The PDK used here is IHP SG13G2 with a modified .lib file: the timing, capacitance and power values were changed, while the .lef, .gds and wire RC files are unchanged. All results below are for the modified .lib, and differ from what the original PDK gives.

## config.mk

```make
export PLATFORM = ihp-sg13g2
export DESIGN_NAME = priority_drain
export DESIGN_NICKNAME = d
export VERILOG_FILES = /design/src/rtl/priority_drain.sv
export SDC_FILE = /design/constraint.sdc
export NUM_CORES = 1
export LEC_CHECK = 0
export BUFFER_PORTS_ARGS = -buffer_cell sg13g2_buf_4
export CAP_MARGIN = 40
export CELL_PAD_IN_SITES_DETAIL_PLACEMENT = 0
export CELL_PAD_IN_SITES_GLOBAL_PLACEMENT = 1
export CORE_AREA = 22 22 85 88
export DETAILED_ROUTE_END_ITERATION = 8
export DIE_AREA = 0 0 107 110
export GPL_TIMING_DRIVEN = 0
export LIB_FILES = /design/modified/sg13g2_stdcell_typ_1p20V_25C.lib
export PLACE_DENSITY_LB_ADDON = 0.3
export SLEW_MARGIN = 5
export SYNTH_ARGS = -nofsm -noshare
export SYNTH_HDL_FRONTEND = slang
export SYNTH_SLANG_ARGS = --single-unit
```

## constraint.sdc

```tcl
create_clock -name clk -period 1.12 [get_ports clk]
set_input_delay 0.056 -clock clk [delete_from_list [all_inputs] [get_ports clk]]
set_output_delay 0.056 -clock clk [all_outputs]
set_load 0.02 [all_outputs]
```

## src/rtl/priority_drain.sv

```systemverilog
// priority_drain: accepts an 8-bit request vector and emits its set bits one per
// transfer, highest index first. Optional `flush` port enabled by PRIORITY_DRAIN_FLUSH_EN.
module priority_drain #(
  parameter int W = 8
) (
  input  logic         clk,
  input  logic         reset_n,
  input  logic         in_valid,
  output logic         in_ready,
  input  logic [W-1:0] in_req,
  output logic         out_valid,
  input  logic         out_ready,
  output logic [W-1:0] out_onehot,
  output logic [2:0]   out_idx,
  output logic         out_last
`ifdef PRIORITY_DRAIN_FLUSH_EN
  ,
  input  logic         flush
`endif
);

  localparam int IW = 3;

  typedef enum logic {
    IDLE  = 1'b0,
    DRAIN = 1'b1
  } state_t;

  state_t         state_r;
  state_t         state_nxt_s;
  logic [W-1:0]   pending_r;
  logic [W-1:0]   pending_nxt_s;
  logic [W-1:0]   top_s;
  logic [IW-1:0]  idx_s;
  logic           last_s;
  logic           flush_s;

  // Highest set bit as a one-hot mask; a later (higher) hit overrides a lower one.
  function automatic logic [W-1:0] top_bit(input logic [W-1:0] v);
    logic [W-1:0] res;
    res = {W{1'b0}};
    for (int i = 0; i < W; i++) begin
      if (v[i]) begin
        res    = {W{1'b0}};
        res[i] = 1'b1;
      end
    end
    return res;
  endfunction

  function automatic logic [IW-1:0] onehot_to_idx(input logic [W-1:0] oh);
    logic [IW-1:0] res;
    res = {IW{1'b0}};
    for (int i = 0; i < W; i++) begin
      if (oh[i]) begin
        res = IW'(i);
      end
    end
    return res;
  endfunction

`ifdef PRIORITY_DRAIN_FLUSH_EN
  assign flush_s = flush;
`else
  assign flush_s = 1'b0;
`endif

  // Output decode from registered pending only; pending is zero whenever idle.
  always_comb begin
    top_s  = top_bit(pending_r);
    idx_s  = onehot_to_idx(top_s);
    last_s = (pending_r != {W{1'b0}}) && ((pending_r & ~top_s) == {W{1'b0}});
  end

  assign out_onehot = top_s;
  assign out_idx    = idx_s;
  assign out_last   = last_s;
  assign out_valid  = (state_r == DRAIN);
  assign in_ready   = (state_r == IDLE) && reset_n;

  // Next-state: accept in IDLE, retire one bit per handshake in DRAIN, flush wins.
  always_comb begin
    state_nxt_s   = state_r;
    pending_nxt_s = pending_r;
    case (state_r)
      IDLE: begin
        if (in_valid && (in_req != {W{1'b0}})) begin
          state_nxt_s   = DRAIN;
          pending_nxt_s = in_req;
        end else begin
          state_nxt_s   = IDLE;
          pending_nxt_s = {W{1'b0}};
        end
      end
      DRAIN: begin
        if (flush_s) begin
          state_nxt_s   = IDLE;
          pending_nxt_s = {W{1'b0}};
        end else if (out_ready) begin
          if (last_s) begin
            state_nxt_s   = IDLE;
            pending_nxt_s = {W{1'b0}};
          end else begin
            state_nxt_s   = DRAIN;
            pending_nxt_s = pending_r & ~top_s;
          end
        end else begin
          state_nxt_s   = DRAIN;
          pending_nxt_s = pending_r;
        end
      end
      default: begin
        state_nxt_s   = IDLE;
        pending_nxt_s = {W{1'b0}};
      end
    endcase
  end

  // State and pending registers; reset discards any partially drained vector.
  always_ff @(posedge clk or negedge reset_n) begin
    if (!reset_n) begin
      state_r   <= IDLE;
      pending_r <= {W{1'b0}};
    end else begin
      state_r   <= state_nxt_s;
      pending_r <= pending_nxt_s;
    end
  end

endmodule

```

## ihp-sg13g2_excerpts/config.mk

```make
# Excerpt of ihp-sg13g2/config.mk
# A value set with ?= is a default, which the design's own settings replace.
export DONT_USE_CELLS += \
sg13g2_lgcp_1 \
sg13g2_sighold \
sg13g2_slgcp_1 \
sg13g2_dfrbp_2
export CORE_MARGIN ?= 17.5
export PLACE_DENSITY ?= 0.65
export MIN_ROUTING_LAYER    ?= Metal2
export MAX_ROUTING_LAYER    ?= Metal5
```

## ihp-sg13g2_excerpts/tech.lef

```lef
# Excerpt of ihp-sg13g2/lef/sg13g2_tech.lef
LAYER Metal2
  TYPE ROUTING ;
  DIRECTION VERTICAL ;
  PITCH 0.48 ;
  WIDTH 0.20 ;
END Metal2
LAYER Metal3
  TYPE ROUTING ;
  DIRECTION HORIZONTAL ;
  PITCH 0.42 ;
  WIDTH 0.20 ;
END Metal3
LAYER Metal4
  TYPE ROUTING ;
  DIRECTION VERTICAL ;
  PITCH 0.48 ;
  WIDTH 0.20 ;
END Metal4
LAYER Metal5
  TYPE ROUTING ;
  DIRECTION HORIZONTAL ;
  PITCH 0.42 ;
  WIDTH 0.20 ;
END Metal5
# Excerpt of ihp-sg13g2/lef/sg13g2_stdcell.lef
SITE CoreSite
  CLASS CORE ;
  SIZE 0.48 BY 3.78 ;
END CoreSite
```

## ihp-sg13g2_excerpts/setRC.tcl

```tcl
# Excerpt of ihp-sg13g2/setRC.tcl
# kohm/um and pF/um, for estimates until the routed wires are extracted.
set_layer_rc -layer Metal2 -resistance 2.53519E-03 -capacitance 1.69121E-04
set_layer_rc -layer Metal3 -resistance 1.54329E-03 -capacitance 1.82832E-04
set_layer_rc -layer Metal4 -resistance 6.31424E-04 -capacitance 1.66454E-04
set_layer_rc -layer Metal5 -resistance 6.84051E-04 -capacitance 8.57431E-05
set_wire_rc -signal -resistance 2.07259E-03 -capacitance 1.73072E-04
set_wire_rc -clock -resistance 2.48603E-03 -capacitance 1.44812E-04
```

## ihp-sg13g2_excerpts/modified/cells.lib

```liberty
/* Modified .lib (not the original IHP SG13G2 values) */
/* An excerpt, not the whole library; the values are the modified ones that the flow read. Cells:
   for some kinds of gate, the type with the most instances after synthesis of the first run. It
   also covers part of the worst setup path after synthesis of the first run. Some of that path's
   arcs have their delay table, with only the index points near the path's slews and loads. Further
   tables are examples, with their first few index points only. Everything else is left out. */
/* /design/modified/sg13g2_stdcell_typ_1p20V_25C.lib (modified) */
library (sg13g2_stdcell_typ_1p20V_25C) {
  delay_model : table_lookup;
  capacitive_load_unit (1,pf);
  leakage_power_unit : "1pW";
  time_unit : "1ns";
  voltage_unit : "1V";
  nom_voltage : 1.2;
  power_lut_template (POWER_7x7ds1) {
    variable_1 : input_transition_time;
    variable_2 : total_output_net_capacitance;
  }
  lu_table_template (TIMING_DELAY_7x7ds1) {
    variable_1 : input_net_transition;
    variable_2 : total_output_net_capacitance;
  }
  power_lut_template (passive_POWER_7x1ds1) {
    variable_1 : input_transition_time;
  }
  cell (sg13g2_a21oi_1) {
    area : 9.072;
    cell_leakage_power : 67.5414;
    pin (Y) {
      direction : "output";
      function : "!((A1*A2)+B1)";
      timing () {
        related_pin : "A1";
        timing_sense : negative_unate;
        timing_type : combinational;
        cell_rise (TIMING_DELAY_7x7ds1) {
          index_1 ("0.0186, 0.0966, 0.174");
          index_2 ("0.001, 0.0234, 0.039");
          values ( \
            "0.0318989, 0.121518, 0.18274", \
            "0.0494005, 0.14359, 0.205101", \
            "0.0589809, 0.162147, 0.224441" \
          );
        }
      }
    }
    pin (A1) {
      direction : "input";
      capacitance : 0.00310434;
      rise_capacitance : 0.0030755;
      fall_capacitance : 0.00313318;
    }
    pin (A2) {
      direction : "input";
      capacitance : 0.00314097;
      rise_capacitance : 0.00318869;
      fall_capacitance : 0.00309325;
    }
    pin (B1) {
      direction : "input";
      capacitance : 0.00296464;
      rise_capacitance : 0.00303726;
      fall_capacitance : 0.00289202;
    }
  }
  cell (sg13g2_and2_1) {
    area : 9.072;
    cell_leakage_power : 104.584;
    pin (X) {
      direction : "output";
      function : "(A*B)";
      timing () {
        related_pin : "A";
        timing_sense : positive_unate;
        timing_type : combinational;
        cell_rise (TIMING_DELAY_7x7ds1) {
          index_1 ("0.0186, 0.0966, 0.174");
          index_2 ("0.001, 0.0234");
          values ( \
            "0.0364636, 0.0742951", \
            "0.054168, 0.0925348", \
            "0.065786, 0.104607" \
          );
        }
      }
    }
    pin (A) {
      direction : "input";
      capacitance : 0.0022883;
      rise_capacitance : 0.00228993;
      fall_capacitance : 0.00228667;
    }
    pin (B) {
      direction : "input";
      capacitance : 0.00228251;
      rise_capacitance : 0.00233055;
      fall_capacitance : 0.00223447;
    }
  }
  cell (sg13g2_buf_1) {
    area : 7.2576;
    cell_leakage_power : 76.1187;
    pin (X) {
      direction : "output";
      function : "A";
      timing () {
        related_pin : "A";
        timing_sense : positive_unate;
        timing_type : combinational;
        cell_rise (TIMING_DELAY_7x7ds1) {
          index_1 ("0.0186, 0.0966");
          index_2 ("0.001, 0.0234, 0.039");
          values ( \
            "0.0288265, 0.0668827, 0.0921568", \
            "0.0481251, 0.0865522, 0.111867" \
          );
        }
      }
    }
    pin (A) {
      direction : "input";
      capacitance : 0.0026029;
      rise_capacitance : 0.00263664;
      fall_capacitance : 0.00256916;
    }
  }
  cell (sg13g2_dfrbpq_1) {
    area : 48.9888;
    cell_leakage_power : 387.992;
    pin (Q) {
      direction : "output";
      function : "IQ";
      timing () {
        related_pin : "CLK";
        timing_sense : non_unate;
        timing_type : rising_edge;
        cell_fall (TIMING_DELAY_7x7ds1) {
          index_1 ("0.0186, 0.0966");
          index_2 ("0.001, 0.0234, 0.039");
          values ( \
            "0.140399, 0.190297, 0.221795", \
            "0.174624, 0.224636, 0.256259" \
          );
        }
      }
    }
    pin (CLK) {
      direction : "input";
      capacitance : 0.00227114;
      rise_capacitance : 0.00243487;
      fall_capacitance : 0.00208012;
      internal_power () {
        rise_power (passive_POWER_7x1ds1) {
          index_1 ("0.0186, 0.0966");
          values ( \
            "0.012041, 0.0116199" \
          );
        }
      }
    }
    pin (D) {
      direction : "input";
      capacitance : 0.00116409;
      rise_capacitance : 0.00115581;
      fall_capacitance : 0.00117237;
    }
    pin (RESET_B) {
      direction : "input";
      capacitance : 0.00417106;
      rise_capacitance : 0.0041792;
      fall_capacitance : 0.00416427;
    }
    ff (IQ,IQN) {
      clear : "RESET_B'";
      clocked_on : "CLK";
      next_state : "D";
    }
  }
  cell (sg13g2_inv_1) {
    area : 5.4432;
    cell_leakage_power : 41.5821;
    pin (Y) {
      direction : "output";
      function : "!(A)";
    }
    pin (A) {
      direction : "input";
      capacitance : 0.00223661;
      rise_capacitance : 0.00227698;
      fall_capacitance : 0.00219625;
    }
  }
  cell (sg13g2_inv_4) {
    area : 10.8864;
    pin (Y) {
      direction : "output";
      function : "!(A)";
      timing () {
        related_pin : "A";
        timing_sense : negative_unate;
        timing_type : combinational;
        cell_fall (TIMING_DELAY_7x7ds1) {
          index_1 ("0.174, 0.3294");
          index_2 ("0.001, 0.0936");
          values ( \
            "0.0379372, 0.144046", \
            "0.0473621, 0.192332" \
          );
        }
      }
    }
    pin (A) {
      direction : "input";
      capacitance : 0.00875246;
      rise_capacitance : 0.00890939;
      fall_capacitance : 0.00859544;
    }
  }
  cell (sg13g2_mux2_1) {
    area : 18.144;
    cell_leakage_power : 115.779;
    pin (X) {
      direction : "output";
      function : "(!S*A0)+(S*A1)";
      timing () {
        related_pin : "A0";
        timing_sense : positive_unate;
        timing_type : combinational;
        cell_rise (TIMING_DELAY_7x7ds1) {
          index_1 ("0.0186, 0.0966, 0.174");
          index_2 ("0.001, 0.0234, 0.039");
          values ( \
            "0.0676534, 0.128128, 0.16614", \
            "0.0980647, 0.158824, 0.196918", \
            "0.118759, 0.180283, 0.2185" \
          );
        }
      }
    }
    pin (A0) {
      direction : "input";
      capacitance : 0.00289177;
      rise_capacitance : 0.00293593;
      fall_capacitance : 0.0028476;
    }
    pin (A1) {
      direction : "input";
      capacitance : 0.00299999;
      rise_capacitance : 0.00304398;
      fall_capacitance : 0.00295601;
    }
    pin (S) {
      direction : "input";
      capacitance : 0.00525232;
      rise_capacitance : 0.00530045;
      fall_capacitance : 0.00520419;
    }
  }
  cell (sg13g2_nand2_1) {
    area : 7.2576;
    cell_leakage_power : 65.8089;
    pin (Y) {
      direction : "output";
      function : "!(A*B)";
      timing () {
        related_pin : "A";
        timing_sense : negative_unate;
        timing_type : combinational;
        cell_rise (TIMING_DELAY_7x7ds1) {
          index_1 ("0.0186, 0.0966");
          index_2 ("0.001, 0.0234");
          values ( \
            "0.0147667, 0.0564592", \
            "0.0284086, 0.0841834" \
          );
        }
      }
      internal_power () {
        related_pin : "B";
        rise_power (POWER_7x7ds1) {
          index_1 ("0.0186, 0.0966");
          index_2 ("0.001, 0.0234, 0.039");
          values ( \
            "0.00166879, 0.00179501, 0.0017739", \
            "0.00153828, 0.00167855, 0.001683" \
          );
        }
      }
    }
    pin (A) {
      direction : "input";
      capacitance : 0.00323224;
      rise_capacitance : 0.00327896;
      fall_capacitance : 0.00318553;
    }
    pin (B) {
      direction : "input";
      capacitance : 0.00333549;
      rise_capacitance : 0.00346755;
      fall_capacitance : 0.00320342;
    }
  }
  cell (sg13g2_nor2_1) {
    area : 7.2576;
    cell_leakage_power : 48.9249;
    pin (Y) {
      direction : "output";
      function : "!(A+B)";
    }
    pin (A) {
      direction : "input";
      capacitance : 0.00264539;
      rise_capacitance : 0.0026206;
      fall_capacitance : 0.00267019;
    }
    pin (B) {
      direction : "input";
      capacitance : 0.00253958;
      rise_capacitance : 0.00260371;
      fall_capacitance : 0.00247545;
    }
  }
  cell (sg13g2_nor4_2) {
    area : 21.7728;
    pin (Y) {
      direction : "output";
      function : "!(A+B+C+D)";
      timing () {
        related_pin : "B";
        timing_sense : negative_unate;
        timing_type : combinational;
        cell_rise (TIMING_DELAY_7x7ds1) {
          index_1 ("0.0186, 0.0966");
          index_2 ("0.001, 0.0468");
          values ( \
            "0.0670333, 0.240162", \
            "0.0830164, 0.256982" \
          );
        }
      }
    }
    pin (A) {
      direction : "input";
      capacitance : 0.00501023;
      rise_capacitance : 0.00495234;
      fall_capacitance : 0.0050681;
    }
    pin (B) {
      direction : "input";
      capacitance : 0.00497393;
      rise_capacitance : 0.00495883;
      fall_capacitance : 0.00498902;
    }
    pin (C) {
      direction : "input";
      capacitance : 0.00493469;
      rise_capacitance : 0.00495913;
      fall_capacitance : 0.00491025;
    }
    pin (D) {
      direction : "input";
      capacitance : 0.00481455;
      rise_capacitance : 0.00497525;
      fall_capacitance : 0.00465386;
    }
  }
  cell (sg13g2_o21ai_1) {
    area : 9.072;
    cell_leakage_power : 97.5128;
    pin (Y) {
      direction : "output";
      function : "!((A1+A2)*B1)";
      timing () {
        related_pin : "A1";
        timing_sense : negative_unate;
        timing_type : combinational;
        cell_rise (TIMING_DELAY_7x7ds1) {
          index_1 ("0.0186, 0.0966");
          index_2 ("0.001, 0.0234");
          values ( \
            "0.0655047, 0.219154", \
            "0.0934413, 0.250911" \
          );
        }
      }
      internal_power () {
        related_pin : "B1";
        rise_power (POWER_7x7ds1) {
          index_1 ("0.0186, 0.0966");
          index_2 ("0.001, 0.0234");
          values ( \
            "0.00176066, 0.00229458", \
            "0.00160122, 0.0020492" \
          );
        }
      }
    }
    pin (A1) {
      direction : "input";
      capacitance : 0.0032704;
      rise_capacitance : 0.00336025;
      fall_capacitance : 0.00318055;
    }
    pin (A2) {
      direction : "input";
      capacitance : 0.00324038;
      rise_capacitance : 0.00342171;
      fall_capacitance : 0.00305905;
    }
    pin (B1) {
      direction : "input";
      capacitance : 0.00311334;
      rise_capacitance : 0.00320063;
      fall_capacitance : 0.00302605;
    }
  }
  cell (sg13g2_or4_2) {
    area : 16.3296;
    cell_leakage_power : 79.9399;
    pin (X) {
      direction : "output";
      function : "(A+B+C+D)";
      timing () {
        related_pin : "D";
        timing_sense : positive_unate;
        timing_type : combinational;
        cell_rise (TIMING_DELAY_7x7ds1) {
          index_1 ("0.174, 0.3294, 0.6408");
          index_2 ("0.001, 0.0468");
          values ( \
            "0.138981, 0.216449", \
            "0.179927, 0.262919", \
            "0.236742, 0.329675" \
          );
        }
      }
    }
    pin (A) {
      direction : "input";
      capacitance : 0.00297879;
      rise_capacitance : 0.00299118;
      fall_capacitance : 0.00296639;
    }
    pin (B) {
      direction : "input";
      capacitance : 0.00289435;
      rise_capacitance : 0.0029316;
      fall_capacitance : 0.0028571;
    }
    pin (C) {
      direction : "input";
      capacitance : 0.00285766;
      rise_capacitance : 0.00291418;
      fall_capacitance : 0.00280114;
    }
    pin (D) {
      direction : "input";
      capacitance : 0.00275855;
      rise_capacitance : 0.0028805;
      fall_capacitance : 0.00263661;
    }
  }
  cell (sg13g2_xor2_1) {
    area : 14.5152;
    cell_leakage_power : 158.943;
    pin (X) {
      direction : "output";
      function : "(A^B)";
      timing () {
        related_pin : "A";
        timing_sense : non_unate;
        timing_type : combinational;
        cell_rise (TIMING_DELAY_7x7ds1) {
          index_1 ("0.0186, 0.0966, 0.174");
          index_2 ("0.001, 0.0234, 0.039");
          values ( \
            "0.0322994, 0.104867, 0.154568", \
            "0.0480368, 0.123072, 0.172935", \
            "0.0576675, 0.138397, 0.188677" \
          );
        }
      }
    }
    pin (A) {
      direction : "input";
      capacitance : 0.00517074;
      rise_capacitance : 0.00523229;
      fall_capacitance : 0.00510919;
    }
    pin (B) {
      direction : "input";
      capacitance : 0.00462205;
      rise_capacitance : 0.00469509;
      fall_capacitance : 0.00454901;
    }
  }
}
```

The following results are with the modified .lib, not the original.
# Word level (Yosys, flattened, before mapping)

Index checks and enable logic that the tools add are counted.

Output and inout bits: 14
Bits in registers: 9

Muxes and demuxes: 23
Equal/unequal tests: 1
Reduce and logical (&&, ||, !) cells: 6
Bitwise gates (word level): 3

Operator list:

| operator                                     | count |
|---|---|
| 2-to-1 mux 8 bit                             | 8 |
| 2-to-1 mux 3 bit                             | 7 |
| one-hot mux 8 bit (2 select lines)           | 1 |
| nonzero test 8 bit                           | 2 |
| AND 8 bit                                    | 1 |
| logical NOT 8 bit                            | 1 |
| NOT 8 bit                                    | 1 |
| 2-to-1 mux 1 bit                             | 5 |
| logical AND 1 bit                            | 3 |
| 2-to-1 mux 2 bit                             | 1 |
| inequality test 2 bit, second input constant | 1 |
| one-hot mux 1 bit (2 select lines)           | 1 |
| NOT 1 bit                                    | 1 |

# Depth between registers and ports, before layout

Gate-level depths: netlist of the first run.

Depth in word-level cells: 15
Gate-level depth with buffers: 5

# Least setup slack after synthesis of the first run

No wires, ideal clock.

Path type: register -> output
Start: reg pending_r[7]
End: out out_idx[0]
Data arrival time: 0.832 ns
Data required time: 1.064 ns
Buffers on the path: 0
Slack: 0.232 ns
Cell stages (with the launch flop): 5
Cell sequence: dfrbpq_1 > nor4_2 > inv_4 > nor3_1 > or4_2

Cells in the longest elaborated chain, start to end: 8

RTL lines:

| element                       | line | source |
|---|---|---|
| start, declared               | 31   | `logic [W-1:0] pending_r;` |
| start signal, assigned        | 123  | `pending_r <= {W{1'b0}};` |
| start signal, assigned        | 126  | `pending_r <= pending_nxt_s;` |
| 2-to-1 mux 8 bit              | 43   | `if (v[i]) begin` |
| net out_onehot[1]             | 13   | `output logic [W-1:0] out_onehot,` |
| 2-to-1 mux 1 bit              | 55   | `if (oh[i]) begin` |
| 2-to-1 mux 3 bit (6 in a row) | 55   |  |
| end, declared                 | 14   | `output logic [2:0] out_idx,` |

The timed path passes the listed nets, and every way through them passes these cells.

# Worst setup path after layout of the first run

Start: reg pending_r[7]
End: out out_idx[0]

Cells in the longest elaborated chain, start to end: 8

RTL lines:

| element                       | line |
|---|---|
| 2-to-1 mux 8 bit *            | 43 |
| 2-to-1 mux 1 bit              | 55 |
| 2-to-1 mux 3 bit (5 in a row) | 55 |
| 2-to-1 mux 3 bit *            | 55 |

Every way passes the cells marked *; elsewhere a longest branch is shown, timed or not.

# Use of the excerpt's cells after synthesis of the first run

Cells by type:

| cell             | count | total area (um2) |
|---|---|---|
| nand2_1          | 14    | 101.6 |
| o21ai_1          | 10    | 90.7 |
| dfrbpq_1         | 9     | 440.9 |
| nor2_1           | 8     | 58.1 |
| and2_1           | 5     | 45.4 |
| inv_1            | 4     | 21.8 |
| a21oi_1          | 3     | 27.2 |
| buf_1            | 3     | 21.8 |
| nor4_2           | 1     | 21.8 |
| mux2_1           | 1     | 18.1 |
| or4_2            | 1     | 16.3 |
| xor2_1           | 1     | 14.5 |
| inv_4            | 1     | 10.9 |
| other types (11) | 28    | 292.1 |
| all cells        | 89    | 1181.2 |

# Worst setup path after synthesis of the first run, arc by arc

No wires, ideal clock.

Path type: register -> output
Clock arrival at the launching flip-flop: 0.0000 ns

Arc by arc:

| cell     | arc      | transitions  | input transition (ns) | output load (pF) | cell delay (ns) |
|---|---|---|---|---|---|
| dfrbpq_1 | CLK -> Q | rise -> fall | 0.0000                | 0.0265           | 0.1883 |
| nor4_2   | B -> Y   | fall -> rise | 0.0799                | 0.0344           | 0.2065 |
| inv_4    | A -> Y   | rise -> fall | 0.2172                | 0.0336           | 0.0817 |
| nor3_1   | B -> Y   | fall -> rise | 0.0603                | 0.0229           | 0.1770 |
| or4_2    | D -> X   | rise -> rise | 0.2000                | 0.0200           | 0.1784 |

Data arrival time: 0.8318 ns
Data required time: 1.0640 ns
Slack: 0.2322 ns

The following results are with the modified .lib, not the original.
==> results of run 1 <==
[metal layers]
metal | wire, um | vias up
Metal1 | - | 395
Metal2 | 1380 | 342
Metal3 | 1380 | 14
Metal4 | 68 | 0
Metal5 | 0 | -
[stage by stage]
step                      worst slack, ps   util
after floorplan                       232      -
after global placement                173  0.382
after detailed placement              217  0.393
after CTS                             159  0.401
after global routing                 88.0  0.401
final                                 172  0.401
[kinds of logic after synthesis]
family / count (synthesis)
AO/OA/AOI/OAI: 15
multiplexers: 1
flip-flops: 9
XOR/XNOR: 1
buffers and inverters: 8
AND/OR/NAND/NOR: 55
[tightest hold or removal path, stage by stage]
cell and delay, ps:
buf_4 30, nand2_1 20, o21ai_1 40
[where the power goes]
group          internal [mW]  switching, mW
Sequential             0.624         0.0823
Clock                 0.0428         0.0564
Combinational          0.404          0.539
Total                   1.07          0.678
[path summary, 6_finish.rpt]
check                                  start            to  slack [ps]  depth (start not counted)
worst max-delay path            pending_r[7]    out_idx[0]         170                          7
worst min-delay path               in_req[3]  pending_r[3]         100                          3
worst max register to register  pending_r[7]     out_valid         220                          7
worst min register to register  pending_r[6]  pending_r[6]         290                          2
max in group asynchronous            reset_n  pending_r[4]         870                          2
min in group asynchronous            reset_n  pending_r[3]         110                          1
[state kept, by name (all words and copies together) (netlist names)]
name / cells
pending_r: 8
out_valid: 1
[final cells by class]
cell class              instances  area (sq um)  area share
multi-input cells              72           686       0.423
plain buffers                   3          21.8      0.0134
flip-flops and latches          9           441       0.272
inverters                       5          32.7      0.0202
clock inverters                 1          5.44     0.00336
clock buffers                   3          27.2      0.0168
repair buffers                 31           406       0.251
[cell usage in the layout (no fill, tap or decap), types with 3 or more instances in the layout]
| cell type | netlist | final |
|---|---|---|
| nor2_1 | 8 | 8 |
| buf_4 | 0 | 25 |
| nand4_1 | 4 | 4 |
| inv_1 | 4 | 5 |
| nand3_1 | 8 | 8 |
| nor4_1 | 3 | 3 |
| buf_1 | 3 | 9 |
| and2_1 | 5 | 5 |
| a21oi_1 | 3 | 3 |
| buf_2 | 0 | 3 |
| o21ai_1 | 10 | 10 |
| nand2_1 | 14 | 14 |
| dfrbpq_1 | 9 | 9 |
| nor3_1 | 4 | 4 |
==> summary.md, run 1 <==
| Metric | Value |
|---|---|
| Critical path endpoint category | `output port` |
| # Post-CTS Setup Buffers | `0` |
| Minimum clock period | `around 950 ps` |
| Final setup violation count | `0` |
| Final Instance Area | `0.00162 sq mm` |
| DRT iter0 DRCs | `32` |
| Area of the die | `0.0118 sq mm` |
| Post-synth top cells | `nand2_1 (14), o21ai_1 (10), dfrbpq_1 (9)` |
| Vias in the first global route | `around 760` |
| Synthesis warning total | `1` |
| Yosys reg bits | `9` |
| Pwr Density | `around 1100 mW/mm^2` |
| GR Util Metal2 | `0.0907` |
| Dpl hpwl | `between 2 and 2.5 mm` |
| Gp weighted congestion | `0.535` |
| Area Overhead vs Synth | `37.2%` |
| CP max stage cell | `dfrbpq_1` |
| Most common cell in the netlist | `nand2_1` |
| Synthesized netlist net count | `101` |
| Die width | `between 100 and 150 um` |
| Area leader, netlist | `dfrbpq_1` |
| Overall power | `around 1.7 mW` |
| CTS resizes | `0` |
| # IOs | `26` |
| Max-fanout violation count | `0` |
| Antenna violations before repair | `0` |
| CP startpoint kind | `flop` |
| Crit Path Category | `flop to output port` |
| Core Rows | `17` |
| RSZ-0062 raised after global routing | `false` |
| Crit path top cell by count | `buf_1` |
| Global-route wire length before repair | `between 4 and 5 mm` |
| Data required, critical path | `1060 ps` |
| Initial core utilization | `0.292` |
| Max-cap violations | `0` |
| Max IR drop VDD | `around 4.8 mV` |
| Metal3 usage | `0.0564` |
| Overall Global Routing Usage | `0.0359` |
| Final #Nets | `between 100 and 150` |
| Crit-path max FO | `8` |
| Syn Area/Cell | `13.3 sq um` |
| # diodes | `0` |
| Cells after Synth | `around 90` |
| WL final | `2.82 mm` |
| Via density | `~6.1` |
| Clock Sinks | `9` |
| Root Driver | `buf_2` |
| DRC | `0` |
| Arr. time, crit path | `between 800 and 900 ps` |
| Mux cell area share after synthesis | `0.0154` |
| Critical path's top delay family | `simple AND/OR/NAND/NOR gates` |
| Period utilisation layout | `0.847` |
| Layout Cells excl Fill | `124` |
| DR WL/cell | `22.8 um` |
| Simple-Gate Fraction of Synth Area | `0.429` |
| Most used DFF post-synth | `dfrbpq_1` |
| Die height | `roughly 110 um` |
| Fin. max-slew vios | `0` |
| Crit-path cells | `buf_1 -> nor4_2 -> buf_1 -> inv_4 -> nor3_1 -> or4_2 -> buf_4` |
| Placed inst area | `approximately 0.0016 sq mm` |
| Slew @ Worst Pin | `around 120 ps` |
| PortBufs | `25` |
| Clock transition at path regs | `about 30 ps` |
| Compound-Gate Fraction of Synth Area | `0.124` |
| FILL cells | `between 200 and 300` |
| Synth top area share | `0.373` |
| Status | `complete, no violations` |
| Via count | `roughly 750` |
| Setup TNS | `0 ps` |
| Tapcell count | `0` |
| Largest family of logic cells by synthesized area | `simple AND/OR/NAND/NOR gates` |
| XOR/XNOR share of the synthesized area | `0.0123` |
| Hold buffer count at cts | `0` |
| Largest net degree at the start of global routing | `9` |
| GR peak layer | `Metal2` |
| Share of cells above drive strength 1 | `0.250` |
| CTS tree | `built` |
| Max clock buf depth | `2` |
| Leakage | `106 nW` |
| CORE AREA | `between 0.004 and 0.005 sq mm` |
| Routed Antenna Nets | `0` |
| Worst path max stage delay | `170 ps` |
| Clock Latency Late Sink | `80 ps` |
| Grt total ovfl | `0` |
| Metal4 Use GR | `0` |
| CTS buffer count | `3` |
| Clk_skew | `approximately 1.4 ps` |
| Seq/Total Area, Yosys | `0.373` |
| Fmax | `~1100 MHz` |
| Hold slack final | `just under 100 ps` |
| Cell total after placement | `120` |
| Fin. Hold Viols | `0` |
| Htree depth | `1` |
| Max-slew headroom | `0.951` |
| DRT Pass-1 Iters | `4` |
| WP buf/inv | `4` |
| Min-delay worst type | `input pin to flop` |
| Netlist cell types | `24` |
| Synth Cell Area | `roughly 0.0012 sq mm` |
| Dominant cells by area after synthesis | `dfrbpq_1 (37%), nand2_1 (8.6%), o21ai_1 (7.7%)` |
No activity file was read; power rests on OpenSTA's default activity.
==> run 2: changes to the inputs <==
--- a/config.mk
+++ b/config.mk
@@ -5,6 +5,7 @@
 export SDC_FILE = /design/constraint.sdc
 export NUM_CORES = 1
 export LEC_CHECK = 0
+export ABC_AREA = 1
 export BUFFER_PORTS_ARGS = -buffer_cell sg13g2_buf_4
 export CAP_MARGIN = 40
 export CELL_PAD_IN_SITES_DETAIL_PLACEMENT = 0
==> constraint.sdc (replaced) <==
create_clock -name clk -period 0.85 [get_ports clk]
set_input_delay 0.0425 -clock clk [delete_from_list [all_inputs] [get_ports clk]]
set_output_delay 0.0425 -clock clk [all_outputs]
set_load 0.02 [all_outputs]
The following results are with the modified .lib, not the original.
==> run 2 against run 1 <==
Against the previous run:
- sequential power up 3.7%
- synthesized area down 0.92%
- total power down 32%
- clock skew down 0.60 ps
- first-iteration DRC count unchanged
- cell area down 0.45%
- combinational power down 66%
- utilization down 0.18 points
- hold slack worse by 4.2 ps
- via count down 6.7%
- critical path depth up 1
- critical path type unchanged
- critical endpoint is now out_last
- largest cell class unchanged
- largest power group is now registers
==> summary.md, run 2 <==
| Metric | Value |
|---|---|
| Status | `complete, no violations (unchanged)` |
| Fin. max-slew vios | `0 (unchanged)` |
| Fmax | `1310 MHz` |
| Crit-path cells | `nor2_2 -> nand2_2 -> nor2b_2 -> nor2b_2 -> nor3_2 -> nand2_2 -> inv_1 -> buf_4 (was buf_1 -> nor4_2 -> buf_1 -> inv_4 -> nor3_1 -> or4_2 -> buf_4)` |
| Storage element area | `443 sq um (was 441 sq um)` |
| CORE AREA | `0.00404 sq mm (unchanged)` |
| Clk_skew | `0.846 ps (was 1.44 ps)` |
| Via count | `701 (was 751)` |
| Clock transition at path regs | `30 ps (about the same)` |
| WL Metal3 | `1.44 mm (was 1.38 mm)` |
| PortBufs | `25 (unchanged)` |
| Worst path max stage delay | `190 ps (was 170 ps)` |
| # IOs | `26 (unchanged)` |
| Root Driver | `buf_2 (unchanged)` |
| Global-route wire length before repair | `4.38 mm (was 4.51 mm)` |
| WL Metal2 | `1.42 mm (was 1.38 mm)` |
| Antenna violations before repair | `0 (unchanged)` |
| Most common cell after layout, fill and taps aside | `buf_4 (unchanged)` |
| Seq/Total Area, Yosys | `0.377 (was 0.373)` |
| Max-fanout violation count | `0 (unchanged)` |
| Largest net degree at the start of global routing | `9 (unchanged)` |
| Data required, critical path | `810 ps (was 1060 ps)` |
| Max clock buf depth | `2 (unchanged)` |
| Period utilisation layout | `0.896` |
| CP startpoint kind | `flop (unchanged)` |
| CTS tree | `built (unchanged)` |
| Core Rows | `17 (unchanged)` |
| Area of the die | `0.0118 sq mm (unchanged)` |
| Pwr Density | `742 mW/mm^2 (was 1080 mW/mm^2)` |
| DRT Pass-1 Iters | `4 (unchanged)` |
| Vias in the first global route | `712 (was 759)` |
| Clock Latency Late Sink | `90 ps (was 80 ps)` |
| Most frequent cells in the layout | `buf_4 (25), inv_1 (16), nor2_1 (14), nand2_1 (11) (was buf_4 (25), nand2_1 (14), o21ai_1 (10), buf_1 (9), dfrbpq_1 (9))` |
| DRC | `0 (unchanged)` |
| Tapcell count | `0 (unchanged)` |
| CTS buffer count | `3 (unchanged)` |
| Via density | `5.52 (was 6.06)` |
| Largest register FFs | `8 (unchanged)` |
| Synth top area share | `0.377 (was 0.373)` |
| DR WL/cell | `22.8 um (about the same)` |
| Yosys reg bits | `9 (unchanged)` |
| Fin. Hold Viols | `0 (unchanged)` |
| Setup TNS | `0 ps (unchanged)` |
| Final setup violation count | `0 (unchanged)` |
| Area of the multi-input gates | `601 sq um (was 686 sq um)` |
| Max-cap violations | `0 (unchanged)` |
| Dominant cells by area after synthesis | `dfrbpq_1 (38%), nor2_1 (8.7%), inv_1 (7.0%) (was dfrbpq_1 (37%), nand2_1 (8.6%), o21ai_1 (7.7%))` |
| Most common cell in the netlist | `inv_1 (was nand2_1)` |
| Initial core utilization | `0.290 (was 0.292)` |
| Utilization after layout | `0.399 (was 0.401)` |
| Crit Path Category | `flop to output port (unchanged)` |
| Max-slew headroom | `0.953 (was 0.951)` |
| Slew @ Worst Pin | `117 ps (was 123 ps)` |
| Critical path endpoint category | `output port (unchanged)` |
| Die width | `107 um (unchanged)` |
| Post-synth top cells | `inv_1 (15), nor2_1 (14), nand2_1 (11) (was nand2_1 (14), o21ai_1 (10), dfrbpq_1 (9))` |
| Synth Cell Area | `0.00117 sq mm (was 0.00118 sq mm)` |
| Dpl hpwl | `2.36 mm (was 2.38 mm)` |
| Share of cells above drive strength 1 | `0.370 (was 0.250)` |
| Min-delay worst type | `input pin to asynchronous set/reset pin (was input pin to flop)` |
| RSZ-0062 raised after global routing | `false (unchanged)` |
| Gp weighted congestion | `0.498 (was 0.535)` |
| Area leader, netlist | `dfrbpq_1 (unchanged)` |
| Top reg by flops | `pending_r (unchanged)` |
| Htree depth | `1 (unchanged)` |
| Area Overhead vs Synth | `37.8% (was 37.2%)` |
| Final worst slack | `88.5 ps (was 172 ps)` |
| FILL cells | `277 (was 266)` |
| WL Metal4 | `42 um (was 68 um)` |
| Cells after Synth | `92 (was 89)` |
| Final #Nets | `140 (was 137)` |
| Die height | `110 um (unchanged)` |
| Netlist cell types | `22 (was 24)` |
| Worst slack, placed | `9.31 ps (was 217 ps)` |
| Leakage | `106 nW (about the same)` |
| Syn Area/Cell | `12.7 sq um (was 13.3 sq um)` |
| DRT iter0 DRCs | `32 (unchanged)` |
| Arr. time, crit path | `720 ps (was 890 ps)` |
| Most used DFF post-synth | `dfrbpq_1 (unchanged)` |
| Crit-path max FO | `8 (unchanged)` |
| WL final | `2.90 mm (was 2.82 mm)` |
| Overall Global Routing Usage | `0.0356 (was 0.0359)` |
| CP max stage cell | `dfrbpq_2 (was dfrbpq_1)` |
| Routed Antenna Nets | `0 (unchanged)` |
| Synthesized netlist net count | `104 (was 101)` |
| # diodes | `0 (unchanged)` |
| Clock Sinks | `9 (unchanged)` |
| Max IR drop VDD | `5.73 mV (was 4.76 mV)` |
| Grt total ovfl | `0 (unchanged)` |
| Minimum clock period | `roughly 760 ps` |
| Synthesis warning total | `1 (unchanged)` |
## run 2: kinds of logic (layout without fill, tap and decap cells)
group | count (synthesis) | after routing | share of synthesized area
AND/OR/NAND/NOR | 47 | 47 | 0.361
buffers and inverters | 19 | 54 | 0.110
AO/OA/AOI/OAI | 17 | 17 | 0.152
flip-flops | 9 | 9 | 0.377
## run 2: final cells by class
class / instances / share of cell area
repair buffers: 31 / 0.253
clock inverters: 1 / 0.00337
clock buffers: 3 / 0.0169
multi-input cells: 64 / 0.372
plain buffers: 3 / 0.0247
inverters: 16 / 0.0551
flip-flops and latches: 9 / 0.274
## run 2: worst paths after layout
| path | endpoint | cells past startpoint | slack, ps | start |
|---|---|---|---|---|
| setup reg to reg | pending_r[5] | 8 | 90 | out_valid |
| setup / recovery | out_last | 8 | 90 | pending_r[7] |
| max in group asynchronous | pending_r[0] | 2 | 610 | reset_n |
| min in group clk | pending_r[7] | 3 | 90 | in_valid |
| hold / removal | pending_r[1] | 1 | 90 | reset_n |
| hold reg to reg | pending_r[2] | 2 | 270 | pending_r[2] |
## run 2: power breakdown
part / internal, mW / switching (mW)
Clock: 0.0566 / 0.0841
Combinational: 0.135 / 0.188
Sequential: 0.699 / 0.0340
## run 2: timing repair
action                                 CTS  global route
resized for setup                        1             1
endpoints found under the hold margin    0             0
setup buffers                            0             3
setup endpoints to repair                1             2
pin swaps                                0             2
hold buffers                             0             0
## run 2: layer usage
layer	track usage	up-vias	share of wire
Metal1	-	372	-
Metal2	0.0854	321	0.49
Metal3	0.0596	8	0.50
Metal4	0	0	0.015
Metal5	0	-	0
## run 2: stage by stage
stage / power [mW] / cell area [sq um] / instances / hold WS, ps
after floorplan: 0.933 / 1170 / 92 / 131
final: 1.20 / 1610 / 127 / 92.4
after CTS: 1.20 / 1590 / 124 / 89.3
after global routing: 1.26 / 1610 / 127 / 85.9
after global placement: 1.05 / 1530 / 117 / 185
after detailed placement: 1.06 / 1550 / 120 / 182
## run 2: worst max-delay path: cells and delay by family, from the launching register on
kind	cells	cell delay, ps
flops	1	190
buf+inv	2	90
simple gates	6	340
==> run 3: changes to the inputs <==
--- a/config.mk
+++ b/config.mk
@@ -16,7 +16,7 @@
 export GPL_TIMING_DRIVEN = 0
 export LIB_FILES = /design/modified/sg13g2_stdcell_typ_1p20V_25C.lib
 export PLACE_DENSITY_LB_ADDON = 0.3
-export SLEW_MARGIN = 5
+export REMOVE_ABC_BUFFERS = 1
 export SYNTH_ARGS = -nofsm -noshare
 export SYNTH_HDL_FRONTEND = slang
 export SYNTH_SLANG_ARGS = --single-unit
The following results are with the modified .lib, not the original.
==> run 3 against run 2 <==
Against the previous run:
- wire length increased by 0.28%
- cell area down 3.4%
- critical path depth stayed put
- global-route usage rose by 0.054 points
- non-clock buffer count shrank 5
- via count down 3.3%
- sequential cell count did not move
- clock power increased by 5%
- clock skew is 1.8 ps higher
- final cell count is 3.9% lower
- total power down 0.12%
==> summary.md, run 3 (synthesis results as in run 2) <==
| Metric | Value |
|---|---|
| Via density | `5.56 (was 5.52)` |
| Max-slew headroom | `0.952 (was 0.953)` |
| Switching power | `0.307 mW (was 0.306 mW)` |
| Leakage | `107 nW (was 106 nW)` |
| Tapcell count | `0 (unchanged)` |
| Routed Antenna Nets | `0 (unchanged)` |
| Worst slack, placed | `18.1 ps (was 9.31 ps)` |
| Top reg by flops | `pending_r (unchanged)` |
| Period utilisation layout | `0.931 (was 0.896)` |
| CTS tree | `built (unchanged)` |
| Final setup violation count | `0 (unchanged)` |
| Overall Global Routing Usage | `0.0361 (was 0.0356)` |
| Switching Fraction | `0.256 (about the same)` |
| Largest register FFs | `8 (unchanged)` |
| Int Pwr | `0.889 mW (was 0.890 mW)` |
| Largest net degree at the start of global routing | `9 (unchanged)` |
| Critical path's top delay family | `simple AND/OR/NAND/NOR gates (unchanged)` |
| Die height | `110 um (unchanged)` |
| Data required, critical path | `810 ps (about the same)` |
| Pwr Density | `767 mW/mm^2 (was 742 mW/mm^2)` |
| Final #Nets | `135 (was 140)` |
| Worst path max stage delay | `210 ps (was 190 ps)` |
| Share of cells above drive strength 1 | `0.369 (was 0.370)` |
| Status | `complete, no violations (unchanged)` |
| Max IR drop VDD | `5.41 mV (was 5.73 mV)` |
| Core Rows | `17 (unchanged)` |
| CTS resizes | `0 (was 1)` |
| Fmax | `1260 MHz (was 1310 MHz)` |
| Die width | `107 um (unchanged)` |
| PortBufs | `25 (unchanged)` |
| Max-cap violations | `0 (unchanged)` |
| DR WL/cell | `23.8 um (was 22.8 um)` |
| Arr. time, crit path | `750 ps (was 720 ps)` |
| Most common cell after layout, fill and taps aside | `buf_4 (unchanged)` |
| Hold buffer count at cts | `0 (unchanged)` |
| Clock Latency Late Sink | `90 ps (about the same)` |
| Dpl hpwl | `2.42 mm (was 2.36 mm)` |
| Worst R2R Setup Slack | `90 ps (about the same)` |
| Initial core utilization | `0.290 (unchanged)` |
| Fin. Hold Viols | `0 (unchanged)` |
| CP startpoint kind | `flop (unchanged)` |
| # diodes | `0 (unchanged)` |
| RSZ-0062 raised after global routing | `false (unchanged)` |
| Comb pwr share | `0.264 (was 0.270)` |
| Area of the die | `0.0118 sq mm (unchanged)` |
| Reg2reg start | `out_valid (unchanged)` |
| Max-fanout violation count | `0 (unchanged)` |
| Power share of the clock group | `0.124 (was 0.118)` |
| WL Metal3 | `1.40 mm (was 1.44 mm)` |
| Reg-to-reg endpoint | `pending_r[2] (was pending_r[5])` |
| WP buf/inv | `2 (unchanged)` |
| Max clock buf depth | `2 (unchanged)` |
| Critical path endpoint category | `output port (unchanged)` |
| Antenna violations before repair | `0 (unchanged)` |
| Crit Path Category | `flop to output port (unchanged)` |
| WL Metal2 | `1.43 mm (was 1.42 mm)` |
| Via count | `678 (was 701)` |
| # IOs | `26 (unchanged)` |
| CP max stage cell | `dfrbpq_1 (was dfrbpq_2)` |
| # Post-CTS Setup Buffers | `0 (unchanged)` |
| Final Instance Area | `0.00156 sq mm (was 0.00161 sq mm)` |
| WL final | `2.90 mm (about the same)` |
| Most frequent cells in the layout | `buf_4 (25), inv_1 (16), nor2_1 (14), nand2_1 (11), dfrbpq_1 (9) (was buf_4 (25), inv_1 (16), nor2_1 (14), nand2_1 (11))` |
| Final worst slack | `58.8 ps (was 88.5 ps)` |
| WL Metal4 | `73 um (was 42 um)` |
| Area Overhead vs Synth | `33.2% (was 37.8%)` |
| Clk_skew | `2.63 ps (was 0.846 ps)` |
| Clock transition at path regs | `30 ps (about the same)` |
| CORE AREA | `0.00404 sq mm (unchanged)` |
| Grt total ovfl | `0 (unchanged)` |
| Gp weighted congestion | `0.503 (was 0.498)` |
| Minimum clock period | `791 ps (was 762 ps)` |
| Fin. max-slew vios | `0 (unchanged)` |
| Slew @ Worst Pin | `121 ps (was 117 ps)` |
| Setup TNS | `0 ps (unchanged)` |
| Clock Sinks | `9 (unchanged)` |
| Htree depth | `1 (unchanged)` |
| CTS buffer count | `3 (unchanged)` |
| DRC | `0 (unchanged)` |
| DRT iter0 DRCs | `17 (was 32)` |
| Min-delay worst type | `input pin to asynchronous set/reset pin (unchanged)` |
| Worst R2R Path Depth | `7 (was 8)` |
| Placed inst area | `0.00152 sq mm (was 0.00155 sq mm)` |
| Crit-path cells | `nor2_2 -> nand2_2 -> nor3_2 -> nor2_1 -> nor2_2 -> nand2_2 -> inv_1 -> buf_4 (was nor2_2 -> nand2_2 -> nor2b_2 -> nor2b_2 -> nor3_2 -> nand2_2 -> inv_1 -> buf_4)` |
| Reg power frac | `0.613 (was 0.612)` |
| Root Driver | `buf_2 (unchanged)` |
| Vias in the first global route | `730 (was 712)` |
| Global-route wire length before repair | `4.43 mm (was 4.38 mm)` |
| DRT Pass-1 Iters | `4 (unchanged)` |
| Crit-path max FO | `8 (unchanged)` |
[run 3: cell count changes in the layout (fill, tap and decap cells not counted), sizes merged]
cell  previous run  this run
buf             37        32
[run 3: through the flow]
stage | cells | util | hold slack [ps] | power, mW
after global placement | 114 | 0.370 | 185 | 1.05
after detailed placement | 118 | 0.377 | 182 | 1.05
after floorplan | 89 | - | 131 | 0.931
after CTS | 122 | 0.385 | 86.7 | 1.20
final | 122 | 0.386 | 87.6 | 1.20
after global routing | 122 | 0.386 | 82.6 | 1.26
[run 3: how the worst max path moves through the flow]
stage,from,end,depth (start not counted)
floorplan,pending_r[7],out_valid,8
global placement,out_valid,pending_r[1],4
detailed placement,out_valid,pending_r[2],7
CTS,out_valid,pending_r[2],7
global route,pending_r[7],out_last,8
finish,pending_r[7],out_last,8
[run 3: metal layers]
metal   up-vias  track usage  part of all wire
Metal5        -            0                 0
Metal4        0            0             0.025
Metal2      311       0.0825              0.49
Metal1      361            -                 -
Metal3        6       0.0637              0.48
[run 3: power groups by stage]
stage	logic, mW	clock network [mW]	registers [mW]
global route	0.352	0.167	0.738
global placement	0.316	0	0.736
finish	0.315	0.148	0.733
CTS	0.319	0.153	0.732
floorplan	0.203	0	0.728
detailed placement	0.318	0	0.737
[run 3: area by class of cell]
type                    instances  area, sq um
flip-flops and latches          9          441
clock buffers                   3         27.2
inverters                      16         88.9
clock inverters                 1         5.44
multi-input cells              64          601
fillers                       280         2480
repair buffers                 29          396
[run 3: worst reg2reg max path: stages (launching register included)]
cell      delay (ps)
dfrbpq_1         200
buf_2             90
inv_1             50
nor2_2            50
buf_1            100
buf_2             90
a21oi_1           30
a22oi_1           50
